$ cat src/rtl/adder_arb_pkg.sv
// rtl/adder_arb_pkg.sv - shared constants, FSM state type and tag width helper for the adder stream arbiter
// Contents:
//   W_DEF       default operand/result width of the shared adder core
//   LAT_DEF     issue-to-result latency of the adder core (cycles)
//   arb_state_t sequencer states IDLE / RUN / DRAIN
//   tag_width() tag width for N requesters, never below 1 bit
package adder_arb_pkg;

    localparam int W_DEF   = 11;
    localparam int LAT_DEF = 2;

    typedef enum logic [1:0] {
        ST_IDLE  = 2'd0,
        ST_RUN   = 2'd1,
        ST_DRAIN = 2'd2
    } arb_state_t;

    function automatic int tag_width(input int n);
        return (n <= 2) ? 1 : $clog2(n);
    endfunction

endpackage

$ cat src/rtl/rr_arbiter.sv
// rtl/rr_arbiter.sv - round-robin one-of-N picker with last-winner pointer
// Ports:
//   ap_clk, ap_rst_n  clock, asynchronous active-low reset
//   req       [N]     request vector
//   advance           a grant is taken this cycle; pointer moves to the winner
//   grant     [N]     one-hot winner (combinational, all zero when no request)
//   grant_idx [TAG_W] index of the winner
//   any               at least one request set
module rr_arbiter
    import adder_arb_pkg::*;
#(
    parameter  int N     = 4,
    localparam int TAG_W = tag_width(N)
) (
    input  logic             ap_clk,
    input  logic             ap_rst_n,
    input  logic [N-1:0]     req,
    input  logic             advance,
    output logic [N-1:0]     grant,
    output logic [TAG_W-1:0] grant_idx,
    output logic             any
);

    logic [TAG_W-1:0] ptr;
    logic [TAG_W-1:0] cand;
    logic             found;

    // Pointer holds the last winner; reset to N-1 so requester 0 is scanned first.
    always_ff @(posedge ap_clk or negedge ap_rst_n) begin
        if (!ap_rst_n) begin
            ptr <= TAG_W'(N - 1);
        end else if (advance) begin
            ptr <= grant_idx;
        end
    end

    // Scan ptr+1, ptr+2, ... ptr+N (mod N); first set request wins.
    always_comb begin
        grant     = '0;
        grant_idx = '0;
        cand      = '0;
        found     = 1'b0;
        for (int k = 1; k <= N; k++) begin
            cand = TAG_W'((int'(ptr) + k) % N);
            if (!found && req[cand]) begin
                found       = 1'b1;
                grant[cand] = 1'b1;
                grant_idx   = cand;
            end
        end
    end

    assign any = |req;

endmodule

$ cat src/rtl/adder_stream_arbiter.sv
// rtl/adder_stream_arbiter.sv - shares one 2-stage adder core among N requester streams with tagged results
// Ports:
//   ap_clk, ap_rst_n          clock, asynchronous active-low reset
//   en                        arbitration enable (0 = drain then idle)
//   req_valid/req_a/req_b     N requester operand pairs, requester i at [i*W +: W]
//   req_ready [N]             one-hot pop pulse for the consumed pair
//   add_ce/add_start/add_rst  adder clock enable, start, active-high reset
//   add_a/add_b, add_z        adder operands out, adder sum in
//   res_valid/res_ready       result stream handshake
//   res_data/res_tag          sum and originating requester index
//   busy, idle                operation in flight, sequencer in IDLE
module adder_stream_arbiter
    import adder_arb_pkg::*;
#(
    parameter  int W     = W_DEF,
    parameter  int N     = 4,
    parameter  int LAT   = LAT_DEF,
    localparam int TAG_W = tag_width(N)
) (
    input  logic             ap_clk,
    input  logic             ap_rst_n,
    input  logic             en,
    input  logic [N-1:0]     req_valid,
    input  logic [N*W-1:0]   req_a,
    input  logic [N*W-1:0]   req_b,
    output logic [N-1:0]     req_ready,
    output logic             add_ce,
    output logic             add_start,
    output logic             add_rst,
    output logic [W-1:0]     add_a,
    output logic [W-1:0]     add_b,
    input  logic [W-1:0]     add_z,
    output logic             res_valid,
    input  logic             res_ready,
    output logic [W-1:0]     res_data,
    output logic [TAG_W-1:0] res_tag,
    output logic             busy,
    output logic             idle
);

    arb_state_t       state, state_nx;
    logic [1:0]       rst_sync;
    logic             stall;
    logic             grant_en;
    logic [N-1:0]     arb_grant;
    logic [TAG_W-1:0] win_idx;
    logic             arb_any;
    logic [W-1:0]     a_arr [N];
    logic [W-1:0]     b_arr [N];
    logic [LAT-1:0]   pipe_v;
    logic [TAG_W-1:0] pipe_tag [LAT];

    // Adder reset: asserts with ap_rst_n, releases on the second clock edge after it.
    always_ff @(posedge ap_clk or negedge ap_rst_n) begin
        if (!ap_rst_n) begin
            rst_sync <= 2'b00;
        end else begin
            rst_sync <= {rst_sync[0], 1'b1};
        end
    end
    assign add_rst = ~rst_sync[1];

    // A held result freezes the adder and the tag pipe together.
    assign stall  = res_valid & ~res_ready;
    assign add_ce = ~stall & ~add_rst;

    rr_arbiter #(.N(N)) u_rr (
        .ap_clk    (ap_clk),
        .ap_rst_n  (ap_rst_n),
        .req       (req_valid),
        .advance   (grant_en),
        .grant     (arb_grant),
        .grant_idx (win_idx),
        .any       (arb_any)
    );

    for (genvar i = 0; i < N; i++) begin : g_unpack
        assign a_arr[i] = req_a[i*W +: W];
        assign b_arr[i] = req_b[i*W +: W];
    end

    assign req_ready = grant_en ? arb_grant : '0;
    assign add_start = grant_en;
    assign add_a     = a_arr[win_idx];
    assign add_b     = b_arr[win_idx];

    always_ff @(posedge ap_clk or negedge ap_rst_n) begin
        if (!ap_rst_n) begin
            state <= ST_IDLE;
        end else begin
            state <= state_nx;
        end
    end

    always_comb begin
        state_nx = state;
        grant_en = 1'b0;
        idle     = 1'b0;
        case (state)
            ST_IDLE: begin
                idle = 1'b1;
                if (en && !add_rst) begin
                    state_nx = ST_RUN;
                end
            end
            ST_RUN: begin
                grant_en = add_ce & arb_any;
                if (!en) begin
                    state_nx = ST_DRAIN;
                end
            end
            ST_DRAIN: begin
                if (en) begin
                    state_nx = ST_RUN;
                end else if (!busy && !res_valid) begin
                    state_nx = ST_IDLE;
                end
            end
            default: begin
                state_nx = ST_IDLE;
            end
        endcase
    end

    // Shadow of the adder pipeline: advances in lockstep with add_ce so each
    // tag lines up with its sum at the adder output.
    always_ff @(posedge ap_clk or negedge ap_rst_n) begin
        if (!ap_rst_n) begin
            pipe_v <= '0;
            for (int i = 0; i < LAT; i++) begin
                pipe_tag[i] <= '0;
            end
        end else if (add_ce) begin
            pipe_v[0]   <= grant_en;
            pipe_tag[0] <= win_idx;
            for (int i = 1; i < LAT; i++) begin
                pipe_v[i]   <= pipe_v[i-1];
                pipe_tag[i] <= pipe_tag[i-1];
            end
        end
    end

    assign res_valid = pipe_v[LAT-1];
    assign res_tag   = pipe_tag[LAT-1];
    assign res_data  = add_z;
    assign busy      = |pipe_v;

endmodule

$ cat config.mk
export PLATFORM = asap7
export DESIGN_NAME = adder_stream_arbiter
export DESIGN_NICKNAME = d
export VERILOG_FILES = /design/src/rtl/adder_arb_pkg.sv /design/src/rtl/rr_arbiter.sv /design/src/rtl/adder_stream_arbiter.sv
export SDC_FILE = /design/constraint.sdc
export NUM_CORES = 1
export LEC_CHECK = 0
export ABC_AREA = 1
export BUFFER_PORTS_ARGS = -buffer_cell BUFx4_ASAP7_75t_R
export CAP_MARGIN = 30
export CORE_ASPECT_RATIO = 0.7
export CORE_MARGIN = 1
export CORE_UTILIZATION = 45
export CORNER = WC
export CTS_CLUSTER_SIZE = 25
export DETAILED_ROUTE_END_ITERATION = 8
export GPL_TIMING_DRIVEN = 0
export PLACE_DENSITY = 0.78
export SYNTH_ARGS = -nofsm -noshare
export SYNTH_HDL_FRONTEND = slang
export SYNTH_SLANG_ARGS = --single-unit
$ cat constraint.sdc
# times in ps, capacitances in fF
create_clock -name ap_clk -period 640 [get_ports ap_clk]
set_input_delay 128 -clock ap_clk [delete_from_list [all_inputs] [get_ports ap_clk]]
set_output_delay 128 -clock ap_clk [all_outputs]
set_load 1 [all_outputs]
Yosys cells after proc, flatten, opt, wreduce, memory -nomap -nowiden
Index checks and enable logic that the tools add are counted.

word-level totals
  flip-flop bits (word level) = 12
  input port bits = 107
  output and inout bits = 45
  word-level logic and storage cells = 93

cells by class
  add/sub/neg operators = 4
  magnitude comparators = 9
  equality and inequality tests = 5
  mux-type cells = 41
  bitwise logic cells = 10
  reductions and logical operators = 18

operators with widths
  kind                                                  count
  binary-select mux 11 bit (select 2 bit)               2
  2-to-1 mux 11 bit                                     4
  2-to-1 mux 4 bit                                      5
  2-to-1 mux 2 bit                                      8
  2-to-1 mux 1 bit                                      13
  < comparator 2 x 3 -> 1 bit (second input constant)   4
  bitwise OR 4 bit                                      3
  logical AND 1 bit                                     9
  binary-select mux 1 bit (select 2 bit)                4
  demux 1 bit (select 2 bit)                            4
  >= comparator 2 x 1 -> 1 bit (second input constant)  4
  case mux 2 bit (3 select lines)                       1
  zero test 1 bit                                       5
  adder 2 x 1 -> 2 bit (second input constant)          2
  adder 2 bit (second input constant)                   2
  != test 2 bit (second input constant)                 2
  OR reduction 4 bit                                    1
  bitwise AND 1 bit                                     3
  >= comparator 3 bit (second input constant)           1
  != test 3 bit (second input constant)                 1
  NOT 1 bit                                             3
  NOT 2 -> 3 bit                                        1
  AND reduction 3 bit                                   1
  equality test 2 x 1 -> 1 bit (second input constant)  1
  other kinds (3)                                       3

Longest topological paths before layout
Gate-level depths: netlist of the first run.

  depth after elaboration = 17
  gate-level depth with buffers = 13
  gate-level depth less buffers = 11

Cells and area by module
From an unflattened synthesis of the first run, not the netlist that was laid out.

second synthesis, totals
  cells, all modules = 370
  area total of the unflattened synthesis = 38.652 µm²

modules (own cells, without submodules)
  module                instances  cells each  area each (µm²)  seq. area each (µm²)
  adder_stream_arbiter  1          291         28.854           3.791
  rr_arbiter            1          79          9.798            0.758

Worst setup path after synthesis of the first run
No wires, ideal clock.

  path type = reg2out
  start = register u_rr.ptr[0]
  end = output port add_b[5]
  data arrival time = 540.3 ps
  required time = 512.0 ps
  slack = -28.3 ps
  stages on the path, launching flop included = 12
  buffers on the path = 3
  cell sequence = DFFASRHQNx1 > BUFx6f > NOR2x1 > OAI21x1 > NAND2x1 > NOR2x2 > NAND2x1 > BUFx2 > BUFx2 > AOI211x1 > OAI21x1 > NAND2x1

on the way
  longest elaborated chain between the ends = 17
  elaborated cells on any way between the ends = 29
  classes of those cells = add/sub (4); mux (18); bitwise (1); reduce/logical (6)

ends and longest elaborated chain
  item                                                      line                        source
  start: declaration                                        rr_arbiter.sv:24            logic [TAG_W-1:0] ptr;
  start signal: assignment                                  rr_arbiter.sv:31            ptr <= TAG_W'(N - 1);
  start signal: assignment                                  rr_arbiter.sv:33            ptr <= grant_idx;
  adder 2 x 1 -> 2 bit                                      rr_arbiter.sv:44            cand = TAG_W'((int'(ptr) + k) % N);
  binary-select mux 1 bit (select 2 bit)                    rr_arbiter.sv:45            if (!found && req[cand]) begin
  2-to-1 mux 1 bit (implied by the code)                    rr_arbiter.sv:45
  2-to-1 mux 1 bit                                          rr_arbiter.sv:45
  zero test 1 bit                                           rr_arbiter.sv:45
  logical AND 1 bit                                         rr_arbiter.sv:45
  2-to-1 mux 1 bit                                          rr_arbiter.sv:45
  zero test 1 bit                                           rr_arbiter.sv:45
  logical AND 1 bit                                         rr_arbiter.sv:45
  2-to-1 mux 1 bit                                          rr_arbiter.sv:45
  zero test 1 bit                                           rr_arbiter.sv:45
  logical AND 1 bit                                         rr_arbiter.sv:45
  2-to-1 mux 2 bit (*)                                      rr_arbiter.sv:45
  NOT 2 -> 3 bit (implied by the code) (*)                  adder_stream_arbiter.sv:85  assign add_b = b_arr[win_idx];
  binary-select mux 11 bit (select 2 bit) (*)               adder_stream_arbiter.sv:85
  2-to-1 mux 11 bit (implied by the code) (*) (2 in a row)  adder_stream_arbiter.sv:85
  end: declaration                                          adder_stream_arbiter.sv:31  output logic [W-1:0] add_b,

Mark *: on every way between the ends. The rest lies on a longest branch, timed or not. The select of a mux whose other input is x is not followed.

Worst setup path after layout of the first run
  start = register u_rr.ptr[0]
  end = output port add_b[9]

The elaborated chain is that of the path after synthesis.

==> results of run 1 <==
## flip-flops by register name, summed over array words and instances (netlist names)
name	cells
pipe_v	2
rst_sync	2
u_rr.ptr	2
res_tag	2
state	2
pipe_tag	2
## cells in the mapped netlist
master / instances
NAND2x2: 2
AOI22x1: 1
INVx1: 114
OAI21x1: 50
NAND2x1: 33
INVx2: 2
AND2x2: 9
DFFASRHQNx1: 12
AOI211x1: 46
NOR3x1: 1
OR2x2: 1
OA211x2: 1
AO22x1: 1
AND4x1: 1
AOI21x1: 52
NAND3x1: 2
NOR2x1: 16
OR3x1: 3
OR4x1: 1
TIEHIx1: 1
BUFx6f: 2
NOR2x2: 2
BUFx3: 6
AND3x1: 1
XOR2x2: 1
AO21x1: 14
OA21x2: 4
BUFx2: 34
## routing by layer
layer  vias to the layer above  part of all wire, %  GRT usage, %
M3                         403                   46          22.8
M7                           -                0.074             0
M4                          96                   12          2.89
M2                        2304                   37          28.7
M6                           2                0.074             0
M5                           2                  5.1          3.87
M1                        1720                    -             -
## worst max-delay path: cells and delay by family, from the launching register on
kind | cells | cell delay, ps
buffers and inverters | 7 | 243
AND/OR/NAND/NOR | 3 | 77
flip-flops | 1 | 102
AO/OA/AOI/OAI | 4 | 113
## final cells by class
type	instances	share of cell area, %
tie cells	13	0.837
well taps	58	2.49
repair inverters	1	0.0644
inverters	116	7.70
flip-flops and latches	12	6.69
clock buffers	4	0.708
repair buffers	197	30.0
multi-input cells	243	43.9
plain buffers	40	7.64
## cell families (layout without fill, tap and decap cells)
group	after synthesis	in the layout	synth area share, %
buffers and inverters	158	358	20.0
xor gates and xnor gates	1	1	0.383
AOI/OAI and AO/OA	169	169	52.4
and+or+nand+nor	72	73	16.2
DFF	12	12	10.9
other	1	13	0.104
## cell usage in the layout, fill, tap and decap left out, drive strengths merged, types with 2 or more instances in the layout
| cell | instances |
|---|---|
| BUF | 241 |
| INV | 117 |
| AOI21 | 52 |
| OAI21 | 50 |
| AOI211 | 46 |
| NAND2 | 36 |
| NOR2 | 18 |
| AO21 | 14 |
| TIEHI | 13 |
| DFFASRHQN | 12 |
| AND2 | 9 |
| OA21 | 4 |
| OR3 | 3 |
| NAND3 | 2 |
## worst paths after layout
kind / from / to / slack (ps) / cells past startpoint
worst max-delay path: u_rr.ptr[0]$_DFFE_PN1P_ / add_b[9] / -100 / 14
worst max register to register: u_rr.ptr[1]$_DFFE_PN1P_ / u_rr.ptr[0]$_DFFE_PN1P_ / 76 / 14
max in group asynchronous: ap_rst_n / u_rr.ptr[0]$_DFFE_PN1P_ / 541 / 1
min in group ap_clk: rst_sync[0]$_DFF_PN0_ / rst_sync[1]$_DFF_PN0_ / 68 / 1
worst min-delay path: ap_rst_n / res_tag[0]$_DFFE_PN0P_ / 60 / 1
worst min register to register: rst_sync[0]$_DFF_PN0_ / rst_sync[1]$_DFF_PN0_ / 68 / 1
## what timing repair did
action                     CTS  global route
pin swaps                   27            57
setup buffers               37            10
setup endpoints to repair   27            27
cloned                      11             1
resized for setup           99            21
## per-stage QoR
stage	instance area, µm²	worst slack [ps]	TNS, ps	hold slack [ps]
final	68.0	-100	-2306	60.5
after detailed placement	59.2	-130	-3023	69.0
after global routing	68.0	-122	-2885	58.5
after floorplan	43.2	-5.89	-101	67.2
after CTS	66.7	-91.6	-1990	62.0
after global placement	59.2	-125	-2895	68.3
==> impl_metrics.tcl, run 1 <==
set metrics [dict create \
    status "complete, but fails checks" \
    clockBufferDepth 2 \
    wl_per_cell_um 1.98 \
    initial_core_util_pct 46.5 \
    violations "negative setup slack" \
    area_delta_synth_final_pct 62.2 \
    final-hold-violation-count 0 \
    drc 0 \
    synth.distinct_cells 28 \
    synth_top_cell_by_area "AOI211x1" \
    instances_no_fill 684 \
    dp_hpwl_um 990 \
    dr.pass1.iters 2 \
    cp-end-kind "output port" \
    h-tree-depth 1 \
    diodes 0 \
    clock_latency_ps 70 \
    seqCellArea_um2 4.55 \
    cts_tree "built" \
    min_period_ps 740 \
    dr_wl_m3_um 623 \
    antenna_left 0 \
    setup_violations 26 \
    vias 4527 \
    grt_pass1_wl_mm 2.08 \
    via_per_inst 6.62 \
    n_fill_cell 441 \
    grt_usage_pct 12.0 \
    die_h_um 10.1 \
    fp.dieW_um 13.5 \
    numCtsBuffers 3 \
    critPathSlowestCell "DFFASRHQNx1" \
    wl_m4_um 163 \
    wl_mm 1.36 \
    worstSetupStartpointType "flip-flop" \
    ys_seq_elements 12 \
    synthCells 413 \
    core-area_um2 90.1 \
    required_ps 512 \
    drt-m2-wl_um 497 \
    maxCapViolCount 0 \
    crit_type "reg -> out" \
    place_congestion 0.593 \
    worstPathMaxFanout 10 \
    multi_input_area_um2 29.8 \
    synth.avg_cell_area_um2 0.101 \
    worst_slew_pin_slew_ps 84.0 \
    drt_first_iter_violations 61 \
    ioPinCount 152 \
    layout.nets 734 \
    layout-drive-gt1-share_pct 43.9 \
    port_buffers 140 \
    ys_warn_count 1 \
    cts-root-buf "BUFx4" \
    clock_skew_ps 3.45 \
    max_slew_margin_pct 73.8 \
    path_cells "BUFx6f, BUFx12f, AND2x4, OAI21x1, NAND2x1, BUFx3, AOI21x1, BUFx6f, BUFx3, BUFx4f, AOI211x1, OAI21x1, NAND2x1, BUFx4f" \
    rows 29 \
    period_share_pct 116 \
    hold_buffers 0 \
    clk_pin_slew_worst_paths_ps 26 \
    dp_cells 623 \
    crit_arrival_ps 612 \
    grt_max_degree 13 \
    die_area_um2 136 \
    fin_util_pct 75.5 \
    rsz0062_at_grt "true" \
    grt_pass1_vias 4264 \
    cts_sinks 12 \
    setup_ws_ps -100 \
    clock.fmax_ghz 1.35 \
    yosys.area.top_type_share_pct 19.2 \
    worstHoldPathType "in -> async" \
    finalMaxSlewViolations 0 \
    gr-total-overflow 0 \
    syn_area_um2 41.9 \
    slowest_delay_ps 102 \
    ys_top_cells_by_area "AOI211x1 19%, AOI21x1 14%, OAI21x1 14%, INVx1 12%, DFFASRHQNx1 11%" \
    yosysSeqAreaShare_pct 10.9 \
]
Power of run 1 is left out: the tool's default activity adds up to more than one toggle a clock period on the data nets, which glitch-free logic cannot reach.
==> run 2: changes to the inputs <==
Settings changed: CORE_UTILIZATION 45 to 44, SYNTH_HIERARCHICAL set to 1, SYNTH_MINIMUM_KEEP_SIZE set to 0.
==> impl_metrics.tcl, run 2 <==
set metrics [dict create \
    clock_skew_ps 2.53 \
    seqCellArea_um2 4.55 \
    h-tree-depth 1 \
    finalMaxSlewViolations 0 \
    cts_sinks 12 \
    maxCapViolCount 0 \
    dp_cells 577 \
    path_buf_inv 6 \
    cp-end-kind "output port" \
    violations "negative setup slack" \
    layout.nets 650 \
    dr.pass1.iters 3 \
    place_congestion 0.536 \
    area_delta_synth_final_pct 54.6 \
    syn_area_um2 38.7 \
    grt_pass1_vias 3485 \
    clock_latency_ps 69 \
    period_share_pct 118 \
    min_period_ps 756 \
    cts-root-buf "BUFx4" \
    vias 3425 \
    grt_usage_pct 9.54 \
    grt_max_degree 13 \
    path_delay_family "buffers and inverters" \
    worstPathMaxFanout 10 \
    die_h_um 9.84 \
    n_fill_cell 453 \
    final_cell_mix "128 x BUFx4, 64 x INVx1, 43 x NAND2x1" \
    worstSetupStartpointType "flip-flop" \
    critPathSlowestCell "DFFASRHQNx1" \
    drt-m2-wl_um 368 \
    wl_m4_um 111 \
    crit_arrival_ps 628 \
    required_ps 512 \
    r2r_setup_slack_ps 131 \
    die_area_um2 130 \
    clockBufferDepth 2 \
    synth_common_cells "66 x INVx1, 53 x NAND2x1, 42 x OAI21x1" \
    yosysSeqAreaShare_pct 11.8 \
    setup_ws_ps -116 \
    layout_commonest_cell "BUFx4" \
    r2r_start "u_rr/ptr[0]$_DFFE_PN1P_" \
    antenna_left 0 \
    ys.flop_type "DFFASRHQNx1" \
    port_buffers 140 \
    via_per_inst 5.73 \
    synth.distinct_cells 30 \
    ys_seq_elements 12 \
    worstHoldPathType "in -> async" \
    ys_warn_count 33 \
    clock.fmax_ghz 1.32 \
    clk_pin_slew_worst_paths_ps 25 \
    gr-total-overflow 0 \
    synthCells 370 \
    initial_core_util_pct 46.0 \
    instances_no_fill 598 \
    wl_um 992 \
    rsz0062_at_grt "true" \
    numCtsBuffers 3 \
    worst_slew_pin_slew_ps 129 \
    final-hold-violation-count 0 \
    synth_top_cell_by_area "OAI21x1" \
    setup_violations 26 \
    core-area_um2 84.1 \
    status "complete, but fails checks" \
    grt_pass1_wl_mm 1.63 \
    max_slew_margin_pct 59.8 \
    critPathLaunch "u_rr/ptr[0]$_DFFE_PN1P_" \
    yosys.cell_count.top_type "INVx1" \
    dp_hpwl_um 848 \
    yosys.area.top_type_share_pct 12.7 \
    slowest_delay_ps 94 \
    hold_buffers 0 \
    diodes 0 \
    multi_input_area_um2 27.5 \
    synth.avg_cell_area_um2 0.104 \
    layout-drive-gt1-share_pct 53.7 \
    ys_top_cells_by_area "OAI21x1 13%, NAND2x1 12%, DFFASRHQNx1 12%, AOI21x1 8.4%, INVx1 7.5%" \
    crit_type "reg -> out" \
    fp.dieW_um 13.2 \
    rows 28 \
    synthArstFlopShare_pct 100 \
    wl_per_cell_um 1.66 \
    dr_wl_m3_um 430 \
    drt_first_iter_violations 40 \
    cts_tree "built" \
    ioPinCount 152 \
    drc 0 \
    path_cells "BUFx12, BUFx12f, NAND2x2, OAI21x1, NAND2x2, NAND2x2, AOI21x1, NAND2x1, OAI21x1, INVx2, BUFx6f, BUFx6f, OR2x2, NAND2x1, NAND2x1, BUFx4" \
]
==> run 2: changes by cell type in the layout (fill, tap and decap cells not counted), moves of 11 or more <==
cell      change
NAND2x1      +14
NAND2x2      +19
AND2x2       +21
NOR2x1       +20
AOI211x1     -46
AO21x1       -11
BUFx2        -20
INVx1        -49
BUFx4f       -28
AOI21x1      -24
OR2x2        +22
==> run 2: cells by family after synthesis <==
| kind of cell | Yosys count | share of synthesized area (%) |
|---|---|---|
| compound gates | 78 | 23.6 |
| xor+xnor | 2 | 0.830 |
| buf+inv | 104 | 18.4 |
| flops | 12 | 11.8 |
| other cells | 2 | 0.226 |
| simple gates | 172 | 45.2 |
==> run 2: worst paths after layout <==
check | to | depth (start not counted)
worst min-delay path | res_tag[1]$_DFFE_PN0P_ | 1
min in group ap_clk | rst_sync[1]$_DFF_PN0_ | 1
worst min register to register | rst_sync[1]$_DFF_PN0_ | 1
max in group asynchronous | u_rr/ptr[0]$_DFFE_PN1P_ | 1
worst max-delay path | add_b[6] | 16
worst max register to register | pipe_tag[2]$_DFFE_PN0P_ | 12
==> run 2: layout make-up <==
type,instances,share of cell area [%]
multi-input combinational,252,46.0
timing repair buffer,157,28.2
buffer,34,8.37
sequential,12,7.61
inverter,70,5.37
tap,56,2.73
tie,13,0.952
clock buffer,4,0.805
==> run 2: what timing repair did <==
action                                  in CTS  in global routing
setup buffers                               12                  1
pin swaps                                   45                 15
endpoints found under the setup margin      26                 26
gates resized for setup                     74                  4
cloned                                       4                  0
endpoints found under the hold margin        0                  0
==> run 2: metrics by stage <==
| stage | hold WS (ps) | worst slack (ps) | setup TNS (ps) | instance area (µm²) | utilization, % |
|---|---|---|---|---|---|
| 6_report | 62.9 | -116 | -2597 | 59.7 | 71.0 |
| 5_1_grt | 62.0 | -137 | -3157 | 59.7 | 71.0 |
| 4_1_cts | 62.2 | -108 | -2428 | 59.5 | 70.7 |
| 3_5_place_dp | 68.5 | -84.7 | -1711 | 55.1 | 65.5 |
| 3_3_place_gp | 67.4 | -77.6 | -1587 | 55.1 | 65.5 |
| 2_1_floorplan | 67.2 | 1.34 | 0 | 39.1 | - |
==> run 2: routing by layer <==
layer / up-vias / global-route usage, % / part of all wire (%)
M1: 1428 / - / -
M2: 1672 / 20.6 / 37
M3: 230 / 17.5 / 43
M4: 95 / 4.72 / 11
M5: 0 / 4.05 / 8.2
M6: 0 / 0 / 0
M7: - / 0 / 0
Power of run 2 is left out for the same reason.
==> run 3: changes to the inputs <==
==> constraint.sdc (replaced) <==
# times in ps, capacitances in fF
create_clock -name ap_clk -period 640 [get_ports ap_clk]
set_input_delay 32 -clock ap_clk [delete_from_list [all_inputs] [get_ports ap_clk]]
set_output_delay 32 -clock ap_clk [all_outputs]
set_load 1 [all_outputs]
==> impl_metrics.tcl, run 3 (same netlist as run 2, synthesis figures left out) <==
set metrics [dict create \
    place_ws_ps 23.0 \
    antenna_left 0 \
    finalInstanceArea_um2 59.4 \
    final_cell_mix "131 x BUFx4, 65 x INVx1, 46 x NAND2x1" \
    wl_per_cell_um 1.65 \
    finalMaxSlewViolations 0 \
    setup_ws_ps -17.1 \
    fp.dieW_um 13.2 \
    grt_pass1_vias 3511 \
    path_cells "BUFx12, BUFx12f, NAND2x1, AOI21x1, NOR2x2, BUFx3, AOI21x1, OAI21x1, INVx2, BUFx6f, BUFx6f, OR2x2, NAND2x1, NAND2x1, BUFx4" \
    path_common_cell "NAND2x1" \
    wl_um 988 \
    placed_area_um2 55.1 \
    drc 0 \
    clk_pin_slew_worst_paths_ps 25 \
    layout_commonest_cell "BUFx4" \
    final-hold-violation-count 0 \
    slowest_delay_ps 94 \
    path_delay_family "buffers and inverters" \
    die_h_um 9.84 \
    via_per_inst 5.71 \
    die_area_um2 130 \
    h-tree-depth 1 \
    rsz0062_at_grt "true" \
    clockBufferDepth 2 \
    violations "negative setup slack" \
    maxCapViolCount 0 \
    clock_skew_ps 2.70 \
    grt_usage_pct 9.50 \
    clock_latency_ps 69 \
    min_period_ps 657 \
    initial_core_util_pct 46.0 \
    diodes 0 \
    max_slew_margin_pct 60.0 \
    crit_arrival_ps 625 \
    drt_first_iter_violations 35 \
    place_congestion 0.536 \
    port_buffers 140 \
    path_buf_inv 7 \
    clock.fmax_ghz 1.52 \
    worstHoldPathType "in -> reg" \
    critPathSlowestCell "DFFASRHQNx1" \
    grt_max_degree 13 \
    rows 28 \
    r2r_setup_slack_ps 131 \
    dp_hpwl_um 848 \
    setup_violations 22 \
    crit_type "reg -> out" \
    worstPathMaxFanout 10 \
    layout-drive-gt1-share_pct 53.1 \
    cts-root-buf "BUFx4" \
    cp-end-kind "output port" \
    ioPinCount 152 \
    numCtsBuffers 3 \
    core-area_um2 84.1 \
    worst_slew_pin_slew_ps 128 \
    status "complete, but fails checks" \
    grt_pass1_wl_mm 1.63 \
    vias 3424 \
    gr-total-overflow 0 \
    cts_tree "built" \
    worstSetupStartpointType "flip-flop" \
    area_delta_synth_final_pct 53.7 \
    period_share_pct 103 \
    dr.pass1.iters 3 \
    cts_sinks 12 \
    required_ps 608 \
    layout.nets 652 \
]
[run 3: cell count changes in the layout (fill, tap and decap cells not counted), moves of 2 or more]
| cell | before | now |
|---|---|---|
| BUFx4f | 6 | 4 |
| BUFx2 | 20 | 25 |
| NAND2x2 | 26 | 23 |
| BUFx4 | 128 | 131 |
| BUFx3 | 3 | 1 |
| NAND2x1 | 43 | 46 |
[run 3: area by class of cell]
type                    count  area (µm²)
tie cells                  13       0.569
clock buffers               4       0.481
repair buffers            159        16.7
flip-flops and latches     12        4.55
multi-input cells         252        27.3
well taps                  56        1.63
plain buffers              34        5.00
inverters                  70        3.18
fillers                   452        24.7
[run 3: worst min-delay path, cell delays in order]
cell	delay (ps)
BUFx4	37
OAI21x1	19
OAI21x1	12
[run 3: through the flow]
step,cells,hold slack (ps),utilization (%),setup TNS (ps)
2_1_floorplan,381,-10.8,-,0
3_3_place_gp,577,41.4,65.5,0
3_5_place_dp,577,42.3,65.5,0
4_1_cts,598,6.91,70.3,-176
5_1_grt,600,6.72,70.6,-772
6_report,600,7.56,70.6,-279
[run 3: what timing repair did]
action / 4_1_cts / 5_1_grt
gates cloned: 4 / 0
setup buffers: 11 / 2
pin swaps: 45 / 14
hold buffers: 2 / 0
endpoints found under the hold margin: 12 / 0
setup endpoints to repair: 22 / 22
gates resized for setup: 64 / 2
[run 3: layer usage]
layer	global-route usage [%]	wire (µm)	vias up
M6	0	0	0
M5	4.15	86	0
M2	20.4	361	1665
M4	4.72	117	96
M1	-	-	1431
M7	0	0	-
M3	17.4	423	232
[run 3: final timing paths]
check / startpoint / to / depth (start not counted)
worst max-delay path: u_rr/ptr[0]$_DFFE_PN1P_ / add_b[8] / 15
max in group asynchronous: ap_rst_n / u_rr/ptr[0]$_DFFE_PN1P_ / 3
worst max register to register: u_rr/ptr[0]$_DFFE_PN1P_ / pipe_tag[3]$_DFFE_PN0P_ / 13
worst min register to register: rst_sync[0]$_DFF_PN0_ / rst_sync[1]$_DFF_PN0_ / 1
min in group asynchronous: ap_rst_n / res_tag[0]$_DFFE_PN0P_ / 3
worst min-delay path: en / state[0]$_DFFE_PN0P_ / 3
Power of run 3 is left out for the same reason.
